File: config.mk
export PLATFORM = asap7
export DESIGN_NAME = pipelined_cla_adder
export DESIGN_NICKNAME = d
export VERILOG_FILES = /design/src/rtl/adder_pkg.sv /design/src/rtl/cla_block.sv /design/src/rtl/pipelined_cla_adder.sv
export SDC_FILE = /design/constraint.sdc
export NUM_CORES = 1
export LEC_CHECK = 0
export ABC_CLOCK_PERIOD_IN_PS = 540
export BUFFER_PORTS_ARGS = -buffer_cell BUFx2_ASAP7_75t_R
export CORE_MARGIN = 2.5
export CORE_UTILIZATION = 47
export CORNER = TC
export CTS_BUF_LIST = BUFx4_ASAP7_75t_R BUFx8_ASAP7_75t_R BUFx16f_ASAP7_75t_R
export DETAILED_ROUTE_END_ITERATION = 10
export PLACE_DENSITY = 0.68
export SLEW_MARGIN = 20
export SYNTH_ARGS = -nofsm -noshare
export SYNTH_HDL_FRONTEND = slang
export SYNTH_HIERARCHICAL = 1
export SYNTH_MINIMUM_KEEP_SIZE = 0
export SYNTH_SLANG_ARGS = --single-unit
File: constraint.sdc
# times in ps, capacitances in fF
create_clock -name clk -period 540 [get_ports clk]
set_clock_uncertainty 5 [all_clocks]
set_input_delay 27 -clock clk [delete_from_list [all_inputs] [get_ports clk]]
set_output_delay 27 -clock clk [all_outputs]
set_load 2 [all_outputs]
File: src/rtl/adder_pkg.sv
// Shared definitions for the pipelined carry-lookahead adder.
//   op_t / OP_ADD / OP_SUB : operation select carried alongside each operand pair
//   stages(n, block)       : pipeline depth, which is also the latency in cycles
package adder_pkg;

  typedef logic op_t;

  localparam op_t OP_ADD = 1'b0;
  localparam op_t OP_SUB = 1'b1;

  // Guarded so a zero BLOCK reaches the top-level elaboration check instead of dividing by zero.
  function automatic int unsigned stages(input int unsigned n, input int unsigned block);
    return (block == 0) ? 0 : n / block;
  endfunction

endpackage

File: src/rtl/cla_block.sv
// Combinational W-bit carry-lookahead slice.
//   a, b  : slice operands
//   cin   : carry into bit 0
//   sum   : a + b + cin, low W bits
//   cout  : carry out of bit W-1
//   c_msb : carry into bit W-1 (paired with cout for signed overflow)
module cla_block #(
  parameter int unsigned W = 16
) (
  input  logic [W-1:0] a,
  input  logic [W-1:0] b,
  input  logic         cin,
  output logic [W-1:0] sum,
  output logic         cout,
  output logic         c_msb
);

  logic [W-1:0] g;
  logic [W-1:0] p;
  logic [W:0]   c;

  assign g = a & b;
  assign p = a ^ b;

  // Each carry is a flat sum of products: c[i+1] = OR_j (g[j] & p[j+1..i]) | (p[0..i] & cin).
  always_comb begin
    logic pp;
    c  = '0;
    pp = 1'b1;
    c[0] = cin;
    for (int i = 0; i < int'(W); i++) begin
      for (int j = 0; j <= i; j++) begin
        pp = 1'b1;
        for (int m = j + 1; m <= i; m++) begin
          pp = pp & p[m];
        end
        c[i+1] = c[i+1] | (g[j] & pp);
      end
      pp = 1'b1;
      for (int m = 0; m <= i; m++) begin
        pp = pp & p[m];
      end
      c[i+1] = c[i+1] | (cin & pp);
    end
  end

  assign sum   = p ^ c[W-1:0];
  assign cout  = c[W];
  assign c_msb = c[W-1];

endmodule

File: src/rtl/pipelined_cla_adder.sv
// Pipelined N-bit add/subtract: one BLOCK-bit CLA slice per stage, carry registered between stages.
//   clk, rst             : clock, synchronous active-high reset
//   in_valid / in_ready  : operand handshake (op, x, y)
//   out_valid / out_ready: result handshake (result, ovf)
//   result               : N-bit sum/difference plus carry (add) or borrow (sub) in bit N
//   ovf                  : signed overflow of the N-bit result
module pipelined_cla_adder
  import adder_pkg::*;
#(
  parameter int unsigned N     = 64,
  parameter int unsigned BLOCK = 16
) (
  input  logic         clk,
  input  logic         rst,
  input  logic         in_valid,
  output logic         in_ready,
  input  op_t          op,
  input  logic [N-1:0] x,
  input  logic [N-1:0] y,
  output logic         out_valid,
  input  logic         out_ready,
  output logic [N:0]   result,
  output logic         ovf
);

  localparam int unsigned STAGES = stages(N, BLOCK);

  if (BLOCK < 1) begin : g_bad_block
    $error("pipelined_cla_adder: BLOCK must be at least 1");
  end else if (N % BLOCK != 0) begin : g_bad_width
    $error("pipelined_cla_adder: N must be a multiple of BLOCK");
  end

  // Subtract is x + ~y + 1; the inversion happens once, before the operand enters the pipe.
  logic [N-1:0]    y_eff;
  logic [STAGES-1:0] vld_vec;
  logic [STAGES:0]   rdy;

  assign y_eff = (op == OP_SUB) ? ~y : y;

  // Backward ready chain: a stage can load when it is empty or its successor can load.
  always_comb begin
    rdy = '0;
    rdy[STAGES] = out_ready;
    for (int i = int'(STAGES) - 1; i >= 0; i--) begin
      rdy[i] = !vld_vec[i] || rdy[i+1];
    end
  end

  for (genvar k = 0; k < STAGES; k++) begin : g_stage
    // Operand bits still to be summed after this stage.
    localparam int unsigned REM = N - (k + 1) * BLOCK;

    logic                   src_vld;
    op_t                    src_op;
    logic                   src_cy;
    logic [BLOCK-1:0]       src_a;
    logic [BLOCK-1:0]       src_b;
    logic [(k+1)*BLOCK-1:0] sum_d;
    logic [BLOCK-1:0]       slice_sum;
    logic                   slice_cout;
    logic                   slice_cmsb;
    logic                   load;
    logic                   vld_q;
    logic [(k+1)*BLOCK-1:0] sum_q;

    if (k == 0) begin : g_src
      assign src_vld = in_valid;
      assign src_op  = op;
      assign src_cy  = (op == OP_SUB);
      assign src_a   = x[BLOCK-1:0];
      assign src_b   = y_eff[BLOCK-1:0];
      assign sum_d   = slice_sum;
    end else begin : g_src
      assign src_vld = g_stage[k-1].vld_q;
      assign src_op  = g_stage[k-1].g_carry.op_q;
      assign src_cy  = g_stage[k-1].g_carry.cy_q;
      assign src_a   = g_stage[k-1].g_opnd.a_q[BLOCK-1:0];
      assign src_b   = g_stage[k-1].g_opnd.b_q[BLOCK-1:0];
      assign sum_d   = {slice_sum, g_stage[k-1].sum_q};
    end

    cla_block #(.W(BLOCK)) u_cla (
      .a     (src_a),
      .b     (src_b),
      .cin   (src_cy),
      .sum   (slice_sum),
      .cout  (slice_cout),
      .c_msb (slice_cmsb)
    );

    assign load       = rdy[k] && src_vld;
    assign vld_vec[k] = vld_q;

    // Valid moves whenever the stage advances; payload only loads with a real op.
    always_ff @(posedge clk) begin
      if (rst) begin
        vld_q <= 1'b0;
        sum_q <= '0;
      end else begin
        if (rdy[k]) vld_q <= src_vld;
        if (load)   sum_q <= sum_d;
      end
    end

    // Upper operand bits not yet consumed, shifted down so the next slice is always at bit 0.
    if (REM > 0) begin : g_opnd
      logic [REM-1:0] a_d;
      logic [REM-1:0] b_d;
      logic [REM-1:0] a_q;
      logic [REM-1:0] b_q;

      if (k == 0) begin : g_from
        assign a_d = x[N-1:BLOCK];
        assign b_d = y_eff[N-1:BLOCK];
      end else begin : g_from
        assign a_d = g_stage[k-1].g_opnd.a_q[REM+BLOCK-1:BLOCK];
        assign b_d = g_stage[k-1].g_opnd.b_q[REM+BLOCK-1:BLOCK];
      end

      always_ff @(posedge clk) begin
        if (rst) begin
          a_q <= '0;
          b_q <= '0;
        end else if (load) begin
          a_q <= a_d;
          b_q <= b_d;
        end
      end
    end

    if (k < STAGES - 1) begin : g_carry
      op_t  op_q;
      logic cy_q;
      // Carry into a slice MSB only matters at the word MSB.
      logic cmsb_unused;
      assign cmsb_unused = slice_cmsb;

      always_ff @(posedge clk) begin
        if (rst) begin
          op_q <= OP_ADD;
          cy_q <= 1'b0;
        end else if (load) begin
          op_q <= src_op;
          cy_q <= slice_cout;
        end
      end
    end else begin : g_last
      logic hi_q;
      logic ovf_q;

      // Bit N is the carry for add and the borrow (inverted carry) for subtract.
      always_ff @(posedge clk) begin
        if (rst) begin
          hi_q  <= 1'b0;
          ovf_q <= 1'b0;
        end else if (load) begin
          hi_q  <= (src_op == OP_SUB) ? ~slice_cout : slice_cout;
          ovf_q <= slice_cout ^ slice_cmsb;
        end
      end
    end
  end

  assign in_ready  = rdy[0];
  assign out_valid = g_stage[STAGES-1].vld_q;
  assign result    = {g_stage[STAGES-1].g_last.hi_q, g_stage[STAGES-1].sum_q};
  assign ovf       = g_stage[STAGES-1].g_last.ovf_q;

endmodule
==> results.py, run 1 <==
metrics = {
    "run_status": {
        "status": "finished, final reports clean",
    },
    "power": {
        "p_int_mw": 1.40,
        "p_sw_uw": 458,
        "peakVddDrop_uv": 2620,
        "p_per_area_nw_per_um2": 6140,
        "power_frac_clock_pct": 32.2,
        "power_mw": 1.85,
        "p_seq_share_pct": 47.1,
        "p_comb_share_pct": 20.7,
        "swShare_pct": 24.7,
        "cellLeakagePower_nw": 275,
    },
    "detailed_routing": {
        "via_count": 18600,
        "totalWireLength_um": 5610,
        "drtAntennaViolNets": 0,
        "avgViaCountPerCell": 7.32,
        "wire_per_inst_um": 2.21,
        "initialDrtViolationCount": 513,
        "drc": 0,
        "drt_pre_antenna_iters": 4,
    },
    "sta": {
        "rsz0062_at_grt": "false",
        "slew-limit-headroom_pct": 27.0,
        "setup_viol": 0,
        "hold_viol": 0,
        "min_period_over_period_pct": 84.6,
        "tightest_slew_ps": 234,
        "drv_slew": 0,
        "layout_min_cycle_time_ps": 457,
        "finalHoldWorstSlack_ps": 5.93,
        "fmax_mhz": 2190,
        "fin_setup_tns_ps": 0,
    },
    "yosys": {
        "syn_area_um2": 265,
        "synth_seq_area_share_pct": 40.0,
        "ys_async_sr_fraction_pct": 0,
        "syn_area_per_cell_um2": 0.131,
        "syn_inst": 2031,
        "ys_seq_elements": 364,
        "synth-warning-count": 36,
        "ys_types": 34,
        "synth_fp_nets": 2168,
        "synthFlopType": "DFFHQNx1",
    },
    "layout": {
        "fillCellCount": 2801,
        "diodes": 0,
        "post_route_cells_drive_above_1_share_pct": 50.5,
        "area_growth_pct": 13.8,
        "layout.nets": 2491,
        "final_common_cell": "BUFx2",
        "final_cells": 2542,
        "final_cell_mix": "439 x BUFx2, 375 x INVx1, 371 x OA211x2",
    },
    "die": {
        "std_cell_rows": 87,
        "io_pins": 201,
        "dieArea_um2": 827,
        "die_h_um": 28.8,
        "start_util_pct": 47.6,
        "die_width_um": 28.8,
        "core_um2": 557,
    },
    "global_routing": {
        "gr-total-overflow": 0,
        "grt_first_pass_wirelength_um": 8710,
        "grt_use_total_pct": 7.82,
        "grt_pass1_vias": 16900,
        "grt_max_degree": 142,
    },
    "placement": {
        "gp_congestion": 0.542,
        "io_buffer_count": 200,
        "hpwlAfterDp_um": 3620,
        "dp_cells": 2261,
    },
    "critical_path": {
        "required_ps": 616,
        "critPathKind": "reg -> reg",
        "max_stage_delay_ps": 110,
        "start_kind": "flip-flop",
        "cp-end-kind": "flip-flop",
        "rrSetupSlack_ps": 83,
        "crit_path_cell_trace": "OR5x1 -> BUFx6f -> BUFx24 -> AO21x1 -> OA211x2 -> BUFx2",
        "crit_slowest_cell": "DFFHQNx2",
        "critPathMaxFanout": 61,
        "worstPathArrival_ps": 533,
    },
    "clock_tree": {
        "path_clk_slew_ps": 22,
        "clock-sinks": 364,
        "htreeDepth": 1,
        "clk_latency_ps": 91,
        "post_cts_resize_count": 0,
        "cts-buffers-inserted": 21,
        "clock_path_buffers": 3,
        "clock-root-buffer": "BUFx8",
        "cts_tree": "done",
    },
    "job": {
        "cap_violations": 0,
    },
    "hold_path": {
        "hold_class": "in -> reg",
    },
}
[worst max-delay path, delay by kind of cell, from the launching register on]
kind | cells | cell delay [ps]
buffers and inverters | 3 | 116
and+or+nand+nor | 1 | 80
DFF | 1 | 110
AOI/OAI and AO/OA | 2 | 77
[final timing paths]
path                          endpoint  depth (start not counted)                     from
max reg2reg  g_stage[0].g_opnd.a_q[20]                          6         g_stage[2].vld_q
min reg2reg    g_stage[2].g_carry.op_q                          1  g_stage[1].g_carry.op_q
max          g_stage[0].g_opnd.a_q[20]                          6         g_stage[2].vld_q
min                g_stage[0].sum_q[0]                          4                       op
[per-stage QoR]
stage / utilization [%] / cell area, µm² / setup WS [ps]
4_1_cts: 53.9 / 300 / 89.5
3_3_place_gp: 49.2 / 274 / 108
2_1_floorplan: - / 265 / 115
5_1_grt: 54.2 / 302 / 77.7
3_5_place_dp: 49.2 / 274 / 103
6_report: 54.2 / 302 / 83.3
[cells in the mapped netlist (2+ instances only)]
master,n,area [µm²]
AO22x2,4,0.583
BUFx6f,9,1.31
XNOR2x1,4,0.700
AO222x2,4,0.700
OA222x2,4,0.700
XOR2x2,153,24.5
NOR2x1,3,0.262
OA31x2,12,2.62
OA211x2,371,43.3
MAJx2,44,5.77
BUFx3,8,0.700
BUFx12f,2,0.525
NAND2x2,2,0.292
OR3x1,155,13.6
AO221x1,4,0.583
AOI21x1,2,0.233
OR4x1,5,0.510
AND3x1,12,1.05
OA21x2,15,1.53
OR2x2,32,2.80
AND2x2,16,1.40
FAx1,4,0.816
INVx1,377,16.5
DFFHQNx1,364,106
OA22x2,4,0.583
XNOR2x2,29,4.65
XOR2x1,4,0.700
AO21x1,228,19.9
BUFx2,144,10.5
AND4x1,12,1.22
[state kept, by name (all words and copies together) (netlist names)]
register	cells
g_stage.g_opnd.b_q	96
out_valid	1
g_stage.g_carry.cy_q	3
g_stage.sum_q	160
g_stage.vld_q	3
g_stage.g_carry.op_q	3
ovf	1
g_stage.g_opnd.a_q	96
g_stage.g_last.hi_q	1
[cells by family (layout without fill, tap and decap cells)]
| family | count (synthesis) | after routing | synth area share [%] |
|---|---|---|---|
| simple gates | 239 | 239 | 8.06 |
| compound gates | 649 | 649 | 26.7 |
| xor+xnor | 190 | 190 | 11.5 |
| buf+inv | 541 | 878 | 11.2 |
| fa+ha+maj | 48 | 48 | 2.48 |
| flops | 364 | 364 | 40.0 |
[final cells by class]
cell class	count	area [µm²]	area share, %
multi-input cells	1126	129	42.9
flip-flops and latches	364	106	35.2
repair buffers	464	35.7	11.8
inverters	377	16.6	5.49
clock buffers	29	7.92	2.62
well taps	174	5.07	1.68
clock inverters	8	0.846	0.280
[power by group through the flow]
stage | logic, mW | registers (mW) | clock network, mW
floorplan | 0.303 | 0.899 | 0
global placement | 0.347 | 0.901 | 0
global route | 0.402 | 0.874 | 0.625
finish | 0.383 | 0.874 | 0.597
detailed placement | 0.350 | 0.901 | 0
CTS | 0.382 | 0.875 | 0.603
[layer usage]
metal  up-vias  share of wire (%)  routed length (µm)  GRT usage (%)
M4         145                8.0                 448           2.10
M5           0                3.8                 211           1.80
M7           -                  0                   0              0
M3         745                 48                2700           16.0
M6           0                  0                   0              0
M1        7515                  -                   -              -
M2       10200                 40                2250           18.0
[timing repair]
item                      CTS  global route
setup buffers               0             0
hold endpoints to repair  102             2
hold buffers              239             2
(Power assumes the default switching activity.)
==> inputs of run 2 (changes only) <==
ABC_CLOCK_PERIOD_IN_PS = 450   (was 540)
clock period = 450 ps   (was 540 ps; I/O delays follow)
==> run 2 against run 1 <==
Net effect: sequential power increased by 20%; power increased by 18%; first-iteration DRC count increased by 12%; hold slack improved by 0.086 ps; critical endpoint is now g_stage[3].g_last.hi_q; largest cell class unchanged; largest power group unchanged.
==> results.py, run 2 (same netlist as run 1, synthesis figures left out) <==
metrics = {
    "global_routing": {
        "grt_pass1_vias": 17100,
        "grt_use_total_pct": 7.90,
        "grt_first_pass_wirelength_um": 8790,
        "gr-total-overflow": 0,
        "grt_max_degree": 117,
    },
    "layout": {
        "final_common_cell": "BUFx2",
        "area_growth_pct": 13.5,
        "fillCellCount": 2754,
        "reg_top3": "g_stage.sum_q: 160 flops, g_stage.g_opnd.a_q: 96 flops, g_stage.g_opnd.b_q: 96 flops",
        "layout.nets": 2504,
        "final_cells": 2553,
        "diodes": 0,
        "final_cell_mix": "447 x BUFx2, 372 x INVx1, 371 x OA211x2",
        "final_core_util_pct": 54.1,
        "largest_register_ffs": 160,
        "post_route_cells_drive_above_1_share_pct": 50.8,
        "regMostFlops": "g_stage.sum_q",
    },
    "clock_tree": {
        "clock_path_buffers": 3,
        "path_clk_slew_ps": 19,
        "clk_latency_ps": 92,
        "htreeDepth": 1,
        "clock-sinks": 364,
        "clock-root-buffer": "BUFx8",
        "cts-buffers-inserted": 21,
        "cts_tree": "done",
    },
    "sta": {
        "finalHoldWorstSlack_ps": 6.01,
        "slew-limit-headroom_pct": 22.5,
        "fin_setup_tns_ps": 0,
        "fmax_mhz": 2270,
        "hold_viol": 0,
        "rsz0062_at_grt": "false",
        "setup_slack_ps": 10.3,
        "setup_viol": 0,
        "tightest_slew_ps": 248,
        "min_period_over_period_pct": 97.7,
        "layout_min_cycle_time_ps": 440,
        "drv_slew": 0,
    },
    "placement": {
        "hpwlAfterDp_um": 3690,
        "io_buffer_count": 200,
        "dp_slack_ps": 13.0,
        "gp_congestion": 0.542,
        "dp_cells": 2269,
    },
    "power": {
        "p_int_mw": 1.64,
        "power_frac_clock_pct": 31.1,
        "cellLeakagePower_nw": 273,
        "peakVddDrop_uv": 2930,
        "p_seq_share_pct": 47.8,
        "p_comb_share_pct": 21.1,
        "p_per_area_nw_per_um2": 7270,
        "p_sw_uw": 550,
        "swShare_pct": 25.1,
    },
    "critical_path": {
        "crit_cells": 12,
        "worstRegToRegCells": 12,
        "cpMostUsedCell": "OA31x2",
        "critPathBufInv": 1,
        "start_kind": "flip-flop",
        "cp-end-kind": "flip-flop",
        "critPathMaxFanout": 5,
        "required_ps": 528,
        "reg2reg_to": "g_stage[3].g_last.hi_q",
        "reg2reg_from": "g_stage[2].g_opnd.b_q[6]",
        "critPathKind": "reg -> reg",
        "crit_path_cell_trace": "INVx1 -> XOR2x2 -> AND4x1 -> AND4x1 -> OA31x2 -> OA31x2 -> OA21x2 -> OA31x2 -> AO22x2 -> XNOR2x2 -> OR3x1 -> OA211x2",
        "crit_slowest_cell": "DFFHQNx1",
        "critPathTopFamily": "compound AO/OA/AOI/OAI gates",
        "worstPathArrival_ps": 518,
        "max_stage_delay_ps": 50,
        "rrSetupSlack_ps": 10,
    },
    "hold_path": {
        "hold_path_depth": 5,
        "hold_class": "in -> reg",
        "whs_endpoint": "g_stage[0].sum_q[15]",
        "holdCritStartpoint": "x[15]",
    },
    "die": {
        "die_width_um": 28.8,
        "io_pins": 201,
        "dieArea_um2": 827,
        "start_util_pct": 47.6,
        "core_um2": 557,
        "die_h_um": 28.8,
        "std_cell_rows": 87,
    },
    "run_status": {
        "status": "finished, final reports clean",
    },
    "detailed_routing": {
        "drt_pre_antenna_iters": 4,
        "totalWireLength_um": 5640,
        "initialDrtViolationCount": 572,
        "drc": 0,
        "drtAntennaViolNets": 0,
        "wire_per_inst_um": 2.21,
        "via_count": 18900,
        "avgViaCountPerCell": 7.39,
    },
    "job": {
        "cap_violations": 0,
    },
}
==> run 2: changes by cell type in the layout (fill, tap and decap cells not counted), moves of 3 or more <==
cell	previous run	this run
BUFx2	439	447
BUFx3	15	22
INVx2	2	6
INVx1	375	372
BUFx24	3	0
==> run 2: per-layer routing <==
| metal | vias to the layer above | routed length [µm] | track usage (%) |
|---|---|---|---|
| M1 | 7537 | - | - |
| M2 | 10300 | 2260 | 18.4 |
| M3 | 910 | 2660 | 15.8 |
| M4 | 162 | 478 | 2.11 |
| M5 | 4 | 235 | 2.03 |
| M6 | 0 | 0 | 0 |
| M7 | - | 0 | 0 |
==> run 2: worst min-delay path, cell delays in order <==
cell and delay [ps]:
BUFx2 13, BUFx2 18, XNOR2x2 24, XNOR2x1 9
OA211x2 30
==> run 2: power groups by stage <==
stage               clock network [mW]  registers [mW]  logic, mW
global placement                     0            1.08      0.417
finish                           0.682            1.05      0.461
detailed placement                   0            1.08      0.421
floorplan                            0            1.08      0.364
CTS                              0.688            1.05      0.461
global route                     0.714            1.05      0.483
==> run 2: worst max-delay path by stage <==
stage | startpoint | slack (ps) | endpoint
after floorplan | op | 29 | g_stage[0].sum_q[15]
after global placement | g_stage[2].g_opnd.b_q[1] | 18 | ovf
after detailed placement | g_stage[2].g_opnd.b_q[1] | 13 | ovf
after CTS | g_stage[2].g_opnd.b_q[1] | 10 | ovf
after global routing | g_stage[2].g_opnd.b_q[6] | 0.6 | g_stage[3].g_last.hi_q
final | g_stage[2].g_opnd.b_q[6] | 10 | g_stage[3].g_last.hi_q
==> run 2: per-stage QoR <==
step | area (µm²) | power, mW
after global placement | 275 | 1.50
after CTS | 301 | 2.20
after detailed placement | 275 | 1.50
final | 301 | 2.19
after floorplan | 265 | 1.44
after global routing | 301 | 2.25
==> run 2: final cells by class <==
class / instances / area (µm²) / area share [%]
timing repair buffer: 477 / 35.7 / 11.8
multi-input combinational: 1126 / 129 / 43.0
sequential: 364 / 106 / 35.3
clock buffer: 25 / 7.07 / 2.35
inverter: 377 / 16.6 / 5.51
clock inverter: 10 / 1.06 / 0.353
tap: 174 / 5.07 / 1.68
==> run 2: repair_timing <==
item | in CTS | in global routing
setup buffers | 0 | 0
endpoints found under the setup margin | 0 | 2
resized for setup | 0 | 3
hold buffers | 248 | 1
hold endpoints to repair | 102 | 1
==> inputs of run 3 (changes only) <==
CORE_ASPECT_RATIO = 2   (was unset)
==> run 3 against run 2 <==
Net effect: sequential cell count is the same; clock power shrank 4.0%; critical path depth is the same; non-clock buffer count shrank 2.
==> results.py, run 3 (same netlist as run 1, synthesis figures left out) <==
metrics = {
    "run_status": {
        "status": "finished, final reports clean",
    },
    "die": {
        "std_cell_rows": 123,
        "core_um2": 556,
        "dieArea_um2": 841,
        "die_width_um": 21.8,
        "die_h_um": 38.6,
        "io_pins": 201,
        "start_util_pct": 47.7,
    },
    "power": {
        "power_mw": 2.16,
        "p_per_area_nw_per_um2": 7120,
        "cellLeakagePower_nw": 273,
        "peakVddDrop_uv": 3850,
    },
    "sta": {
        "rsz0062_at_grt": "false",
        "setup_viol": 0,
        "hold_viol": 0,
        "layout_min_cycle_time_ps": 444,
        "drv_slew": 0,
        "setup_slack_ps": 6.25,
        "fin_setup_tns_ps": 0,
        "finalHoldWorstSlack_ps": 5.15,
        "slew-limit-headroom_pct": 32.1,
        "fmax_mhz": 2250,
        "min_period_over_period_pct": 98.6,
        "tightest_slew_ps": 217,
    },
    "layout": {
        "design_area_um2": 303,
        "fillCellCount": 2844,
        "final_common_cell": "BUFx2",
        "largest_register_ffs": 160,
        "post_route_cells_drive_above_1_share_pct": 51.0,
        "regMostFlops": "g_stage.sum_q",
        "reg_top3": "g_stage.sum_q: 160 flops, g_stage.g_opnd.a_q: 96 flops, g_stage.g_opnd.b_q: 96 flops",
        "final_core_util_pct": 54.5,
        "area_growth_pct": 14.3,
        "final_cell_mix": "448 x BUFx2, 371 x OA211x2, 366 x INVx1",
        "layout.nets": 2500,
        "final_cells": 2621,
        "diodes": 0,
    },
    "clock_tree": {
        "path_clk_slew_ps": 27,
        "clock-sinks": 364,
        "cts-buffers-inserted": 19,
        "cts_setup_buffers": 0,
        "clock-root-buffer": "BUFx8",
        "cts_tree": "done",
        "htreeDepth": 1,
        "clock_path_buffers": 3,
        "clk_latency_ps": 90,
    },
    "detailed_routing": {
        "wl_m4_um": 460,
        "wl_m2_um": 2340,
        "drc": 0,
        "wire_per_inst_um": 2.01,
        "avgViaCountPerCell": 6.92,
        "drt_pre_antenna_iters": 4,
        "totalWireLength_um": 5270,
        "wl_m3_um": 2350,
        "initialDrtViolationCount": 534,
        "drtAntennaViolNets": 0,
        "via_count": 18100,
    },
    "global_routing": {
        "grt_use_total_pct": 7.27,
        "grt_pass1_vias": 16500,
        "gr-total-overflow": 0,
        "grt_max_degree": 103,
        "grt_first_pass_wirelength_um": 8420,
    },
    "hold_path": {
        "hold_path_depth": 5,
        "hold_class": "in -> reg",
    },
    "placement": {
        "hpwlAfterDp_um": 3660,
        "gp_congestion": 0.534,
        "io_buffer_count": 200,
        "dp_cells": 2339,
        "dp_slack_ps": 8.88,
        "place_area_um2": 277,
    },
    "critical_path": {
        "cp-end-kind": "flip-flop",
        "worstPathArrival_ps": 518,
        "required_ps": 524,
        "start_kind": "flip-flop",
        "worstRegToRegCells": 12,
        "critPathKind": "reg -> reg",
        "critPathMaxFanout": 5,
    },
    "job": {
        "cap_violations": 0,
    },
}
-- run 3: final timing paths --
check	slack, ps	start	to
setup / recovery	6	g_stage[2].g_opnd.b_q[1]	g_stage[3].g_last.hi_q
setup reg to reg	6	g_stage[2].g_opnd.b_q[1]	g_stage[3].g_last.hi_q
hold reg to reg	51	g_stage[1].g_carry.op_q	g_stage[2].g_carry.op_q
hold / removal	5	x[49]	g_stage[0].g_opnd.a_q[33]
-- run 3: timing repair --
action                                 CTS  global route
resized for setup                        0             9
setup endpoints to repair                0             2
endpoints found under the hold margin  102             0
hold buffers                           249             0
-- run 3: layer usage --
metal	part of all wire, %	GRT usage [%]	vias up
M1	-	-	7528
M2	44	18.3	9787
M3	45	13.6	728
M4	8.7	2.19	84
M5	2.2	1.35	0
M6	0	0	0
M7	0	0	-
-- run 3: cell type report --
type	count	area, µm²	share of cell area (%)
clock buffers	24	6.39	2.11
clock inverters	9	1.66	0.548
inverters	377	16.7	5.50
multi-input cells	1126	129	42.7
flip-flops and latches	364	106	35.0
well taps	246	7.17	2.37
repair buffers	475	35.6	11.7
-- run 3: worst max-delay path, stage by stage, from the launching register on --
cell and delay (ps):
DFFHQNx1 56, INVx2 16, XOR2x2 38, AND4x1 35, AND3x1 33, OA31x2 35, OA31x2 30, OA21x2 24
OA31x2 35, AO22x2 27, XNOR2x2 35, OR3x1 28, OA211x2 36
-- run 3: power breakdown --
group	internal (mW)	leakage (nW)	switching, mW
Combinational	0.267	180	0.192
Clock	0.313	11.3	0.343
Sequential	1.03	81.8	0.0164
